File: config.mk
export PLATFORM = ihp-sg13g2
export DESIGN_NAME = ctrl_pipe
export DESIGN_NICKNAME = d
export VERILOG_FILES = /design/src/rtl/ctrl_pkg.sv /design/src/rtl/ctrl_pipe_hazard_detect.sv /design/src/rtl/ctrl_pipe.sv
export SDC_FILE = /design/constraint.sdc
export NUM_CORES = 1
export LEC_CHECK = 0
export BUFFER_PORTS_ARGS = -buffer_cell sg13g2_buf_2
export CELL_PAD_IN_SITES_DETAIL_PLACEMENT = 1
export CELL_PAD_IN_SITES_GLOBAL_PLACEMENT = 1
export CORE_MARGIN = 20
export CORE_UTILIZATION = 39
export DETAILED_ROUTE_END_ITERATION = 8
export MAX_ROUTING_LAYER = Metal4
export PLACE_DENSITY = 0.87
export SYNTH_ARGS = -nofsm -noshare
export SYNTH_HDL_FRONTEND = slang
export SYNTH_SLANG_ARGS = --single-unit
export TNS_END_PERCENT = 10
File: constraint.sdc
create_clock -name clk -period 1.2 [get_ports clk]
set_input_delay 0.18 -clock clk [delete_from_list [all_inputs] [get_ports clk]]
set_output_delay 0.18 -clock clk [all_outputs]
set_load 0.03 [all_outputs]
File: src/rtl/ctrl_pkg.sv
// ctrl_pkg: shared definitions for the control pipeline.
//  - ALU-op (AOp) encodings and MIPS-style opcode constants.
//  - Bundle field widths, the packed single-bit control flags and the
//    BUBBLE constant (the all-zero, side-effect-free bundle).
//  - known_one(): treats an unknown/undriven control bit as 0 so that an
//    undecodable opcode can never enable a state write.
package ctrl_pkg;

    localparam int CTRL_REG_W = 5;
    localparam int CTRL_AOP_W = 3;

    typedef enum logic [CTRL_AOP_W-1:0] {
        AOP_LW   = 3'b000,
        AOP_BEQ  = 3'b001,
        AOP_R    = 3'b010,
        AOP_ADDI = 3'b011,
        AOP_SLTI = 3'b100,
        AOP_ANDI = 3'b101,
        AOP_ORI  = 3'b110,
        AOP_SW   = 3'b111
    } aop_e;

    localparam logic [5:0] OPC_R    = 6'h00;
    localparam logic [5:0] OPC_BEQ  = 6'h04;
    localparam logic [5:0] OPC_ADDI = 6'h08;
    localparam logic [5:0] OPC_SLTI = 6'h0a;
    localparam logic [5:0] OPC_ANDI = 6'h0c;
    localparam logic [5:0] OPC_ORI  = 6'h0d;
    localparam logic [5:0] OPC_LW   = 6'h23;
    localparam logic [5:0] OPC_SW   = 6'h2b;

    typedef struct packed {
        logic reg_ds;
        logic branch;
        logic mread;
        logic mtor;
        logic mwrite;
        logic alusrc;
        logic urw;
    } flags_t;

    localparam flags_t BUBBLE = '0;

    // Only a definite 1 enables a side effect; X/Z collapse to 0.
    function automatic logic known_one(input logic b);
        return (b === 1'b1);
    endfunction

endpackage

File: src/rtl/ctrl_pipe_hazard_detect.sv
// hazard_detect: purely combinational stall/flush generation.
//  Ports:
//   ex_MRead, ex_rt     load in EX and its destination register
//   id_rs, id_rt        source registers of the instruction in ID
//   mem_Branch, mem_zero  BEQ in MEM and its registered ALU zero flag
//   stall               hold PC and IF/ID, bubble into ID/EX
//   flush               taken branch: squash IF/ID, ID/EX and EX/MEM
module hazard_detect #(
    parameter int REG_W = 5
) (
    input  logic             ex_MRead,
    input  logic [REG_W-1:0] ex_rt,
    input  logic [REG_W-1:0] id_rs,
    input  logic [REG_W-1:0] id_rt,
    input  logic             mem_Branch,
    input  logic             mem_zero,
    output logic             stall,
    output logic             flush
);

    logic load_use;

    // Register 0 never carries a real dependency, so it cannot cause a stall.
    assign load_use = ex_MRead && (ex_rt != '0) && ((ex_rt == id_rs) || (ex_rt == id_rt));
    assign flush    = mem_Branch && mem_zero;
    // A taken branch discards the dependent pair anyway; flush wins.
    assign stall    = load_use && !flush;

endmodule

File: src/rtl/ctrl_pipe.sv
// ctrl_pipe: carries the decoded control bundle through the ID/EX, EX/MEM
// and MEM/WB pipeline registers, inserting bubbles for load-use stalls and
// taken-branch flushes.
//  Ports:
//   clk, rst                 clock, synchronous active-high reset
//   id_*                     decoded control bundle and register fields (ID)
//   ex_zero                  ALU zero flag from EX, registered into EX/MEM
//   ex_RegDs/AOp/ALUsrc/rt/rd  EX-stage controls from ID/EX
//   mem_MRead/MWrite/pcsrc   MEM-stage controls from EX/MEM
//   wb_MtoR/Urw/wreg         WB-stage controls from MEM/WB
//   stall, flush             hazard outputs (flush equals mem_pcsrc)
module ctrl_pipe
    import ctrl_pkg::*;
#(
    parameter int REG_W = 5,
    parameter int AOP_W = 3
) (
    input  logic             clk,
    input  logic             rst,
    input  logic             id_RegDs,
    input  logic             id_Branch,
    input  logic             id_MRead,
    input  logic             id_MtoR,
    input  logic [AOP_W-1:0] id_AOp,
    input  logic             id_MWrite,
    input  logic             id_ALUsrc,
    input  logic             id_Urw,
    input  logic [REG_W-1:0] id_rs,
    input  logic [REG_W-1:0] id_rt,
    input  logic [REG_W-1:0] id_rd,
    input  logic             ex_zero,
    output logic             ex_RegDs,
    output logic [AOP_W-1:0] ex_AOp,
    output logic             ex_ALUsrc,
    output logic [REG_W-1:0] ex_rt,
    output logic [REG_W-1:0] ex_rd,
    output logic             mem_MRead,
    output logic             mem_MWrite,
    output logic             mem_pcsrc,
    output logic             wb_MtoR,
    output logic             wb_Urw,
    output logic [REG_W-1:0] wb_wreg,
    output logic             stall,
    output logic             flush
);

    // ID/EX
    flags_t             idex_flags_q, idex_flags_d;
    logic [AOP_W-1:0]   idex_aop_q, idex_aop_d;
    logic [REG_W-1:0]   idex_rt_q, idex_rt_d;
    logic [REG_W-1:0]   idex_rd_q, idex_rd_d;
    // EX/MEM
    logic               exmem_branch_q, exmem_branch_d;
    logic               exmem_mread_q, exmem_mread_d;
    logic               exmem_mwrite_q, exmem_mwrite_d;
    logic               exmem_mtor_q, exmem_mtor_d;
    logic               exmem_urw_q, exmem_urw_d;
    logic               exmem_zero_q, exmem_zero_d;
    logic [REG_W-1:0]   exmem_wreg_q, exmem_wreg_d;
    // MEM/WB
    logic               memwb_mtor_q, memwb_mtor_d;
    logic               memwb_urw_q, memwb_urw_d;
    logic [REG_W-1:0]   memwb_wreg_q, memwb_wreg_d;

    flags_t             id_flags;

    hazard_detect #(.REG_W(REG_W)) u_hazard (
        .ex_MRead   (idex_flags_q.mread),
        .ex_rt      (idex_rt_q),
        .id_rs      (id_rs),
        .id_rt      (id_rt),
        .mem_Branch (exmem_branch_q),
        .mem_zero   (exmem_zero_q),
        .stall      (stall),
        .flush      (flush)
    );

    always_comb begin
        // Side-effect bits are sanitised so an unknown opcode behaves as a bubble.
        id_flags.reg_ds = id_RegDs;
        id_flags.branch = known_one(id_Branch);
        id_flags.mread  = known_one(id_MRead);
        id_flags.mtor   = id_MtoR;
        id_flags.mwrite = known_one(id_MWrite);
        id_flags.alusrc = id_ALUsrc;
        id_flags.urw    = known_one(id_Urw);

        if (flush || stall) begin
            idex_flags_d = BUBBLE;
            idex_aop_d   = '0;
            idex_rt_d    = '0;
            idex_rd_d    = '0;
        end else begin
            idex_flags_d = id_flags;
            idex_aop_d   = id_AOp;
            idex_rt_d    = id_rt;
            idex_rd_d    = id_rd;
        end

        // A stall only bubbles ID/EX; the instruction in EX still advances.
        if (flush) begin
            exmem_branch_d = 1'b0;
            exmem_mread_d  = 1'b0;
            exmem_mwrite_d = 1'b0;
            exmem_mtor_d   = 1'b0;
            exmem_urw_d    = 1'b0;
            exmem_zero_d   = 1'b0;
            exmem_wreg_d   = '0;
        end else begin
            exmem_branch_d = idex_flags_q.branch;
            exmem_mread_d  = idex_flags_q.mread;
            exmem_mwrite_d = idex_flags_q.mwrite;
            exmem_mtor_d   = idex_flags_q.mtor;
            exmem_urw_d    = idex_flags_q.urw;
            exmem_zero_d   = ex_zero;
            exmem_wreg_d   = idex_flags_q.reg_ds ? idex_rd_q : idex_rt_q;
        end

        // MEM/WB always advances; a flushing BEQ itself has Urw=0.
        memwb_mtor_d = exmem_mtor_q;
        memwb_urw_d  = exmem_urw_q;
        memwb_wreg_d = exmem_wreg_q;
    end

    always_ff @(posedge clk) begin
        if (rst) begin
            idex_flags_q   <= BUBBLE;
            idex_aop_q     <= '0;
            idex_rt_q      <= '0;
            idex_rd_q      <= '0;
            exmem_branch_q <= 1'b0;
            exmem_mread_q  <= 1'b0;
            exmem_mwrite_q <= 1'b0;
            exmem_mtor_q   <= 1'b0;
            exmem_urw_q    <= 1'b0;
            exmem_zero_q   <= 1'b0;
            exmem_wreg_q   <= '0;
            memwb_mtor_q   <= 1'b0;
            memwb_urw_q    <= 1'b0;
            memwb_wreg_q   <= '0;
        end else begin
            idex_flags_q   <= idex_flags_d;
            idex_aop_q     <= idex_aop_d;
            idex_rt_q      <= idex_rt_d;
            idex_rd_q      <= idex_rd_d;
            exmem_branch_q <= exmem_branch_d;
            exmem_mread_q  <= exmem_mread_d;
            exmem_mwrite_q <= exmem_mwrite_d;
            exmem_mtor_q   <= exmem_mtor_d;
            exmem_urw_q    <= exmem_urw_d;
            exmem_zero_q   <= exmem_zero_d;
            exmem_wreg_q   <= exmem_wreg_d;
            memwb_mtor_q   <= memwb_mtor_d;
            memwb_urw_q    <= memwb_urw_d;
            memwb_wreg_q   <= memwb_wreg_d;
        end
    end

    assign ex_RegDs   = idex_flags_q.reg_ds;
    assign ex_AOp     = idex_aop_q;
    assign ex_ALUsrc  = idex_flags_q.alusrc;
    assign ex_rt      = idex_rt_q;
    assign ex_rd      = idex_rd_q;
    assign mem_MRead  = exmem_mread_q;
    assign mem_MWrite = exmem_mwrite_q;
    assign mem_pcsrc  = flush;
    assign wb_MtoR    = memwb_mtor_q;
    assign wb_Urw     = memwb_urw_q;
    assign wb_wreg    = memwb_wreg_q;

endmodule

* Yosys cells after proc, flatten, opt, wreduce, memory -nomap -nowiden
Cells that the tools add are included.
Widths: inputs -> output; s select.
** Storage, ports and cells
- Register bits :: 38
- Input bits :: 28
- Output and inout port bits :: 27
- Word-level logic and storage cells :: 37
** Operators by class
- Reductions and logical operators :: 10
- Mux-type cells :: 1
- Eq/ne operators :: 6
** Operators with widths (number)
- $eq 5x5->1 :: 2
- $mux 5 :: 1
- $reduce_bool 5->1 :: 1
- $eqx 1x1->1 const B :: 4
- $logic_and 1x1->1 :: 4
- $reduce_or 2->1 :: 2
- $logic_or 1x1->1 :: 2
- $logic_not 1->1 :: 1

* Longest topological paths before layout
Gate-level depths: netlist of the first run.
- Depth after elaboration :: 6
- Mapped depth :: 6
- Gate-level depth less buffers :: 5

* Modules after synthesis
Synthesis of the first run repeated with hierarchy kept, for this count alone.
** Unflattened totals
- Cells, all modules :: 114
- Area, all modules :: 2649.0 um^2
** Modules (own cells, without submodules)
- ctrl_pipe :: cells each 94, area each 2389.6 um^2, instances 1, seq. area each 1861.6 um^2
- hazard_detect :: cells each 20, area each 259.4 um^2, instances 1, seq. area each 0.0 um^2

* Least setup slack after synthesis of the first run
OpenSTA, ideal clock, no wires.
- Path kind :: register to output
- From :: register idex_rt_q[3] (netlist: ex_rt[3])
- To :: output stall
- Cell stages (with the launch flop) :: 5
- Arrival :: 924 ps
- Path slack :: 96 ps
- Path buffers :: 0
- Required time :: 1020 ps
- Cells stage by stage :: dfrbpq_1 -> xor2_1 -> nor3_1 -> a22oi_1 -> nor3_1
** Between the ends
- Cells in the longest elaborated chain, start to end :: 4
- Elaborated cells on any way between the ends :: 7
- Those cells by class :: 2 x eq/ne; 5 x reduce/logical
** RTL lines
- start, declared :: RTL line ctrl_pipe.sv:50 : logic [REG_W-1:0] idex_rt_q, idex_rt_d;
- start signal, assigned :: RTL line ctrl_pipe.sv:144 : idex_rt_q <= idex_rt_d;
- $eq 5x5->1 or $reduce_bool 5->1 (tied branches) :: RTL line ctrl_pipe_hazard_detect.sv:24 : assign load_use = ex_MRead && (ex_rt != '0) && ((ex_rt == id_rs) || (ex_rt == id_rt));
- $logic_or 1x1->1 or $logic_and 1x1->1 (tied branches) :: RTL line ctrl_pipe_hazard_detect.sv:24
- $logic_and 1x1->1 * :: RTL line ctrl_pipe_hazard_detect.sv:24
- $logic_and 1x1->1 * :: RTL line ctrl_pipe_hazard_detect.sv:27 : assign stall = load_use && !flush;
- end, declared :: RTL line ctrl_pipe.sv:43 : output logic stall,
Mark *: on every way between the ends. The rest lies on a longest branch, timed or not.

* Final worst setup path of the first run
- From :: register idex_rt_q[2] (netlist: ex_rt[2])
- To :: output stall
Same word-level chain as after synthesis.

==> results of run 1 <==
[area by class of cell]
cell class | count | area share, %
Clock inverter | 2 | 0.294
Inverter | 20 | 2.94
Timing Repair Buffer | 69 | 17.3
Multi-Input combinational cell | 70 | 18.0
Tie cell | 38 | 7.44
Sequential cell | 38 | 50.5
Clock buffer | 9 | 3.52
[logic make-up (layout without fill, tap and decap cells)]
family                    count (synthesis)  in the layout
DFF                                      38             38
and+or+nand+nor                          52             52
AOI/OAI and AO/OA                         8              8
xor gates and xnor gates                 10             10
buffers and inverters                    25            100
other                                     1             38
[metrics by stage]
step           setup slack (ns)  utilization, %
4_1_cts                 -0.0109            56.1
5_1_grt                  -0.108            56.9
2_1_floorplan            0.0964               -
3_5_place_dp           -0.00776            52.6
6_report                -0.0306            56.9
3_3_place_gp             0.0192            52.6
[how the worst max path moves through the flow]
stage / start / endpoint / slack, ns / cells past startpoint
floorplan: ex_rt[3] / stall / 0.1 / 4
global placement: ex_rt[3] / ex_AOp[2] / 0.02 / 6
detailed placement: ex_rt[3] / ex_AOp[2] / -0.008 / 6
CTS: ex_rt[3] / stall / -0.01 / 5
global route: ex_rt[4] / stall / -0.11 / 5
finish: ex_rt[2] / stall / -0.03 / 5
[critical path: cells and delay by family, from the launching register on]
kind                      cells  cell delay [ns]
AOI/OAI and AO/OA             1             0.12
xor gates and xnor gates      1             0.12
buffers and inverters         1             0.11
and+or+nand+nor               2             0.27
DFF                           1             0.21
[sequential cells by signal (all words and copies together), names as in the netlist]
signal	cells
wb_MtoR	1
exmem_mtor_q	1
ex_rt	5
ex_RegDs	1
exmem_branch_q	1
exmem_urw_q	1
exmem_wreg_q	5
mem_MRead	1
wb_Urw	1
wb_wreg	5
ex_rd	5
mem_MWrite	1
exmem_zero_q	1
ex_AOp	3
ex_ALUsrc	1
idex_flags_q	5
[placed cells by master (no fill, tap or decap), types with 7 or more instances in the layout]
cell type,synthesis,routed
buf_2,2,56
tiehi,1,38
dfrbpq_1,38,33
nor2_1,23,23
inv_1,20,22
xor2_1,10,10
buf_4,0,10
buf_1,3,10
nor2b_1,7,7
and2_1,7,7
[timing repair]
| item | in CTS | in global routing |
|---|---|---|
| gates resized for setup | 9 | 6 |
| pin swaps | 4 | 7 |
| setup buffers | 6 | 3 |
| endpoints found under the hold margin | 0 | 0 |
| setup endpoints to repair | 13 | 20 |
[per-layer routing]
metal	share of wire, %	up-vias	global-route usage (%)
Metal5	0	-	-
Metal1	-	616	-
Metal2	64	484	14.4
Metal4	2.2	0	0
Metal3	34	22	6.46
[power groups by stage]
stage	sequential, mW	clock [mW]	combinational [mW]
after floorplan	1.85	0	0.0789
after global placement	1.81	0	0.189
after detailed placement	1.82	0	0.193
after CTS	1.80	0.569	0.205
after global routing	1.80	0.645	0.240
final	1.80	0.570	0.218
==> impl_metrics.ini, run 1 <==
[drt]
wl_metal3_um = 1980
metal4_length_um = 129
first_iter_violations = 53
routed_wl_um = 5820
viasPerCell = 4.56
num_vias = 1122
avgRoutedWirePerCell_um = 23.6
drc = 0
drt-metal2-wl_um = 3700
firstDrtPassIters = 4
ant_nets = 0

[setup_path]
rrSetupSlack_ns = 0.03
startpoint_type = flip-flop
path_class = flip-flop to primary output
cp.arrival_ns = 1.05
worst_path_max_delay_cell = dfrbpq_2
cp_cell_sequence = xor2_1, nor3_2, a22oi_1, nor3_2, buf_8
worstPathRequired_ns = 1.02
reg2reg_to = idex_flags_q[0]
endpoint_kind = primary output
cp_common_cell = nor3_2
slowest_delay_ns = 0.21
worst-r2r-cell-count = 7
worstReg2RegStart = ex_rt[2]
worstPathMaxFanout = 4

[finish]
seq_area_um2 = 1870
fillers = 447
area_growth_pct = 39.2
antenna_cells = 0
final_nets = 274
multi_input_area_um2 = 668
fin_cells = 246
drive_gt1_share_pct = 30.9
final_area_um2 = 3710

[timing]
finalCritPeriodShare_pct = 103
drv_fanout = 0
final-hold-violation-count = 0
grt_setup_unrepaired = true
max_freq_mhz = 813
setup-tns-final_ns = -0.0306
slew_headroom_pct = 93.5
period_minus_slack_ns = 1.23
holdWs_ns = 0.0958
clock_skew_ns = 0.00484
maxSlewViolCount = 0
setup_slack_ns = -0.0306
worst_pin_slew_ns = 0.164
setup_viol = 1

[yosys]
yosysUniqueCellTypes = 17
yosys-mux-area-fraction_pct = 0
synth_top_cell_by_area = dfrbpq_1
syn-cell-area_um2 = 2660
ys_warn_count = 1
synthMostInstantiatedCell = dfrbpq_1
synth_compound_area_share_pct = 2.79
synth-seq-cells = 38
synthXorXnorAreaFrac_pct = 5.45
syn_inst = 134
synthTopCellsByCount = dfrbpq_1, nor2_1, inv_1
synthSimpleGateAreaFrac_pct = 16.0
synth_top_area_share_pct = 69.9
avgSynthCellArea_um2 = 19.9
ys_seq_area_share_pct = 69.9
synth_comb_area_leader = simple AND/OR/NAND/NOR gates
yosys-top-cells-area = dfrbpq_1, nor2_1, xor2_1
synth_flop_cell = dfrbpq_1

[clock_network]
path_clk_slew_ns = 0.04
clock_sinks = 38
cts_tree = done
root_buffer = buf_4
numCtsBuffers = 9
cts_hold_buf = 0
clock_latency_ns = 0.23
htreeDepth = 3
cts_max_path_buffers = 2

[job]
cap_violations = 0

[power_and_ir_drop]
p_int_mw = 2.15
power.leakage_nw = 169
combinationalPowerShare_pct = 8.4
clkPwrFrac_pct = 22.0
p_sw_mw = 0.436
p_per_area_nw_per_um2 = 699
power_frac_seq_pct = 69.5
power.total_mw = 2.59
vdd_drop_max_mv = 3.69
swShare_pct = 16.8

[min_path]
hp-start = id_rd[3]
hold_class = primary input to flip-flop
worstHoldPathCells = 3
whs_endpoint = ex_rd[3]

[placement]
io_buffers = 54
dp.cells = 226
place_congestion = 0.627
placed_area_um2 = 3430
dp_hpwl_um = 4040

[global_routing]
overflow = 0
grt_pass1_vias = 1166
grt_max_degree = 9
antenna_found_initial = 0
grt_pass1_wl_um = 7860
track_usage_pct = 6.91

[floorplanning]
die-area_um2 = 15000
core_um2 = 6520
fp.dieH_um = 123
chipWidth_um = 123
taps = 0
initial_core_util_pct = 40.9
pin_count = 55
row_count = 21

[outcome]
outcome = complete, but fails checks
violations = negative setup slack
Note: power is estimated with default switching activity, not from simulation.
==> run 2: changes to the inputs <==
Settings changed: BUFFER_PORTS_ARGS -buffer_cell sg13g2_buf_2 to unset, CORE_UTILIZATION 39 to 44, DONT_BUFFER_PORTS set to 1, PLACE_DENSITY 0.87 to 0.82, TNS_END_PERCENT 10 to unset.
==> impl_metrics.ini, run 2 (synthesis gave the netlist of run 1 again) <==
[setup_path]
rrSetupSlack_ns = 0.04
worstReg2RegStart = ex_rt[0]
endpoint_kind = primary output
startpoint_type = flip-flop
cp.arrival_ns = 1.06
path_class = flip-flop to primary output
critPathLaunch = ex_rt[0]
worstPathRequired_ns = 1.02
worstPathMaxFanout = 4

[floorplanning]
row_count = 19
chipWidth_um = 118
initial_core_util_pct = 48.0
core_um2 = 5550
pin_count = 55
die-area_um2 = 13900
taps = 0
fp.dieH_um = 118

[timing]
setup_viol = 1
clock_skew_ns = 0.00644
worst_pin_slew_ns = 0.261
maxSlewViolCount = 0
slew_headroom_pct = 89.6
finalCritPeriodShare_pct = 103
max_freq_mhz = 808
holdWs_ns = 0.0440
grt_setup_unrepaired = true
setup_slack_ns = -0.0381
drv_fanout = 0
period_minus_slack_ns = 1.24
final-hold-violation-count = 0

[drt]
metal4_length_um = 150
routed_wl_um = 5540
ant_nets = 0
drc = 0
viasPerCell = 4.82
num_vias = 955
drt-metal2-wl_um = 3370
first_iter_violations = 88
avgRoutedWirePerCell_um = 28.0
routed.top_layer = Metal4
wl_metal3_um = 2030
firstDrtPassIters = 4

[global_routing]
antenna_found_initial = 0
track_usage_pct = 7.63
grt_pass1_wl_um = 7580
grt_max_degree = 10
grt_pass1_vias = 1009
overflow = 0

[clock_network]
path_clk_slew_ns = 0.04
cts_max_path_buffers = 2
clock_sinks = 38
root_buffer = buf_4
numCtsBuffers = 9
cts_tree = done
htreeDepth = 3
clock_latency_ns = 0.22

[power_and_ir_drop]
power.total_mw = 2.55
power.leakage_nw = 131
vdd_drop_max_mv = 4.29
p_per_area_nw_per_um2 = 753
swShare_pct = 16.3
clkPwrFrac_pct = 21.8
power_frac_seq_pct = 71.9
combinationalPowerShare_pct = 6.3
p_int_mw = 2.13
p_sw_mw = 0.415

[min_path]
hp-start = id_rd[4]
hold_class = primary input to flip-flop

[finish]
multi_input_area_um2 = 715
mostFrequentLayoutCell = tiehi
drive_gt1_share_pct = 18.2
fin_cells = 198
final_nets = 226
fillers = 358
final_cell_mix = tiehi, dfrbpq_1, inv_1
area_growth_pct = 27.0
antenna_cells = 0
seq_area_um2 = 1870
final_core_util_pct = 61.0

[placement]
io_buffers = 0
dp_hpwl_um = 4200
place_congestion = 0.676
dp.cells = 180

[outcome]
outcome = complete, but fails checks
violations = negative setup slack

[job]
cap_violations = 0
## run 2: changes by cell type in the layout (fill, tap and decap cells not counted), moves of 2 or more
cell / delta
buf_8: +2
buf_2: -56
nor2_1: -13
buf_1: +4
nor2_2: +13
## run 2: path summary, 6_finish.rpt
kind                           to  depth (start not counted)
setup / recovery            stall                          5
hold / removal           ex_rd[4]                          2
setup reg to reg  idex_flags_q[3]                          8
hold reg to reg        wb_wreg[1]                          1
## run 2: per-layer routing
metal / up-vias / track usage (%)
Metal1: 523 / -
Metal2: 411 / 15.3
Metal3: 21 / 7.50
Metal4: 0 / 0.171
Metal5: - / -
## run 2: worst max-delay path: stages (launching register included)
cell      delay [ns]
dfrbpq_2        0.21
buf_1           0.09
or4_1           0.21
o21ai_1         0.15
nor3_2          0.09
buf_8           0.09
## run 2: power by group through the flow
stage          logic (mW)  registers [mW]  clock network, mW
5_1_grt             0.176            1.84              0.612
4_1_cts             0.116            1.83              0.571
2_1_floorplan      0.0789            1.85                  0
3_3_place_gp        0.103            1.85                  0
6_report            0.161            1.83              0.555
3_5_place_dp        0.110            1.85                  0
## run 2: through the flow
stage | instance area (µm²) | worst slack (ns) | setup TNS, ns
global route | 3380 | -0.0856 | -0.427
floorplan | 2930 | 0.0964 | 0
global placement | 3000 | 0.127 | 0
detailed placement | 3000 | 0.0665 | 0
finish | 3380 | -0.0381 | -0.0381
CTS | 3190 | 0.00633 | 0
## run 2: area by class of cell
type / instances / area share [%]
clock buffer: 9 / 3.86
timing repair buffer: 21 / 8.04
clock inverter: 2 / 0.322
tie: 38 / 8.15
sequential: 38 / 55.3
inverter: 20 / 3.22
multi-input combinational: 70 / 21.1
## run 2: what timing repair did
item,in CTS,in global routing
hold endpoints to repair,0,7
setup buffers,1,6
gates resized for setup,9,24
endpoints found under the setup margin,1,18
hold buffers,0,1
pin swaps,1,4
==> run 3: changes to the inputs <==
Settings changed: CORE_UTILIZATION 44 to 42.
Clock period 1.2 ns to 1.1 ns, I/O delays scaled along.
==> impl_metrics.ini, run 3 (synthesis gave the netlist of run 1 again) <==
[setup_path]
cp_top_family = simple AND/OR/NAND/NOR gates
cp_common_cell = nor3_2
slowest_delay_ns = 0.21
critPathLaunch = ex_rt[4]
path_class = flip-flop to primary output
worst_path_max_delay_cell = dfrbpq_2
cp.arrival_ns = 1.11
worstReg2RegStart = ex_rt[4]
worst-path-buf-inv = 2
endpoint_kind = primary output
worstPathRequired_ns = 0.94
startpoint_type = flip-flop
worstPathMaxFanout = 5
cp_cell_sequence = xor2_1, nor3_2, a22oi_1, buf_2, nor3_2, buf_8

[power_and_ir_drop]
p_per_area_nw_per_um2 = 823
vdd_drop_max_mv = 5.16
power.leakage_nw = 158

[drt]
ant_nets = 0
routed_wl_um = 5130
metal4_length_um = 32
first_iter_violations = 53
drt-metal2-wl_um = 3040
avgRoutedWirePerCell_um = 25.4
viasPerCell = 4.53
wl_metal3_um = 2060
num_vias = 915
drc = 0
firstDrtPassIters = 3

[floorplanning]
initial_core_util_pct = 44.5
taps = 0
pin_count = 55
core_um2 = 5990
chipWidth_um = 120
die-area_um2 = 14300
row_count = 20
fp.dieH_um = 120

[timing]
setup_viol = 21
drv_fanout = 0
slew_headroom_pct = 89.3
setup-tns-final_ns = -0.736
setup_slack_ns = -0.176
grt_setup_unrepaired = true
worst_pin_slew_ns = 0.268
period_minus_slack_ns = 1.28
final-hold-violation-count = 0
max_freq_mhz = 784
clock_skew_ns = 0.00674
finalCritPeriodShare_pct = 116
maxSlewViolCount = 0

[clock_network]
cts_max_path_buffers = 2
numCtsBuffers = 9
clock_sinks = 38
clock_latency_ns = 0.22
cts_tree = done
htreeDepth = 3
root_buffer = buf_4
path_clk_slew_ns = 0.04

[global_routing]
grt_pass1_wl_um = 7600
grt_pass1_vias = 1028
overflow = 0
grt_max_degree = 9
antenna_found_initial = 0
track_usage_pct = 7.49

[placement]
io_buffers = 0
post-place-ws_ns = -0.0341
place_congestion = 0.724
dp_hpwl_um = 3920

[finish]
mostFrequentLayoutCell = tiehi
final_cell_mix = tiehi, dfrbpq_1, inv_1
area_growth_pct = 25.7
final_nets = 230
antenna_cells = 0
drive_gt1_share_pct = 13.4

[min_path]
hp-start = id_rd[4]
hold_class = primary input to flip-flop

[outcome]
violations = negative setup slack
outcome = complete, but fails checks

[job]
cap_violations = 0
[run 3: cell count changes in the layout (fill, tap and decap cells not counted), sizes merged]
| cell | before | now |
|---|---|---|
| dlygate4sd3 | 1 | 2 |
| buf | 29 | 32 |
[run 3: final cells by class]
class,instances,area [µm²]
Clock buffer,9,131
Tie cell,38,276
Multi-Input combinational cell,70,675
Sequential cell,38,1870
Clock inverter,2,10.9
Inverter,20,109
Fill cell,402,2640
Timing Repair Buffer,25,278
[run 3: layer usage]
layer | vias up | global-route usage (%) | part of all wire (%)
Metal1 | 530 | - | -
Metal4 | 0 | 0 | 0.62
Metal3 | 4 | 7.92 | 40
Metal5 | - | - | 0
Metal2 | 381 | 14.4 | 59
[run 3: worst paths after layout]
check,to,slack [ns],depth (start not counted)
max,stall,-0.18,6
min,ex_rd[4],0.02,2
max reg2reg,idex_flags_q[5],-0.04,8
min reg2reg,wb_Urw,0.26,1
[run 3: power by group]
part	switching, mW	internal (mW)	total, mW
Combinational	0.0888	0.0734	0.162
Clock	0.294	0.305	0.599
Sequential	0.0533	1.94	2.00
[run 3: repair_timing]
action | CTS | global route
resized for setup | 12 | 7
pin swaps | 4 | 7
hold buffers | 1 | 1
endpoints found under the setup margin | 13 | 21
hold endpoints to repair | 7 | 1
gates cloned | 0 | 0
setup buffers | 9 | 2
[run 3: metrics by stage]
step	instance area (µm²)	cells	hold WS (ns)	total power, mW	util [%]
finish	3350	202	0.0248	2.76	55.9
global route	3350	202	0.000827	2.87	55.9
CTS	3280	200	0.0121	2.77	54.8
detailed placement	3040	182	0.223	2.14	50.7
global placement	3040	182	0.223	2.13	50.7
floorplan	2930	171	0.244	2.10	-
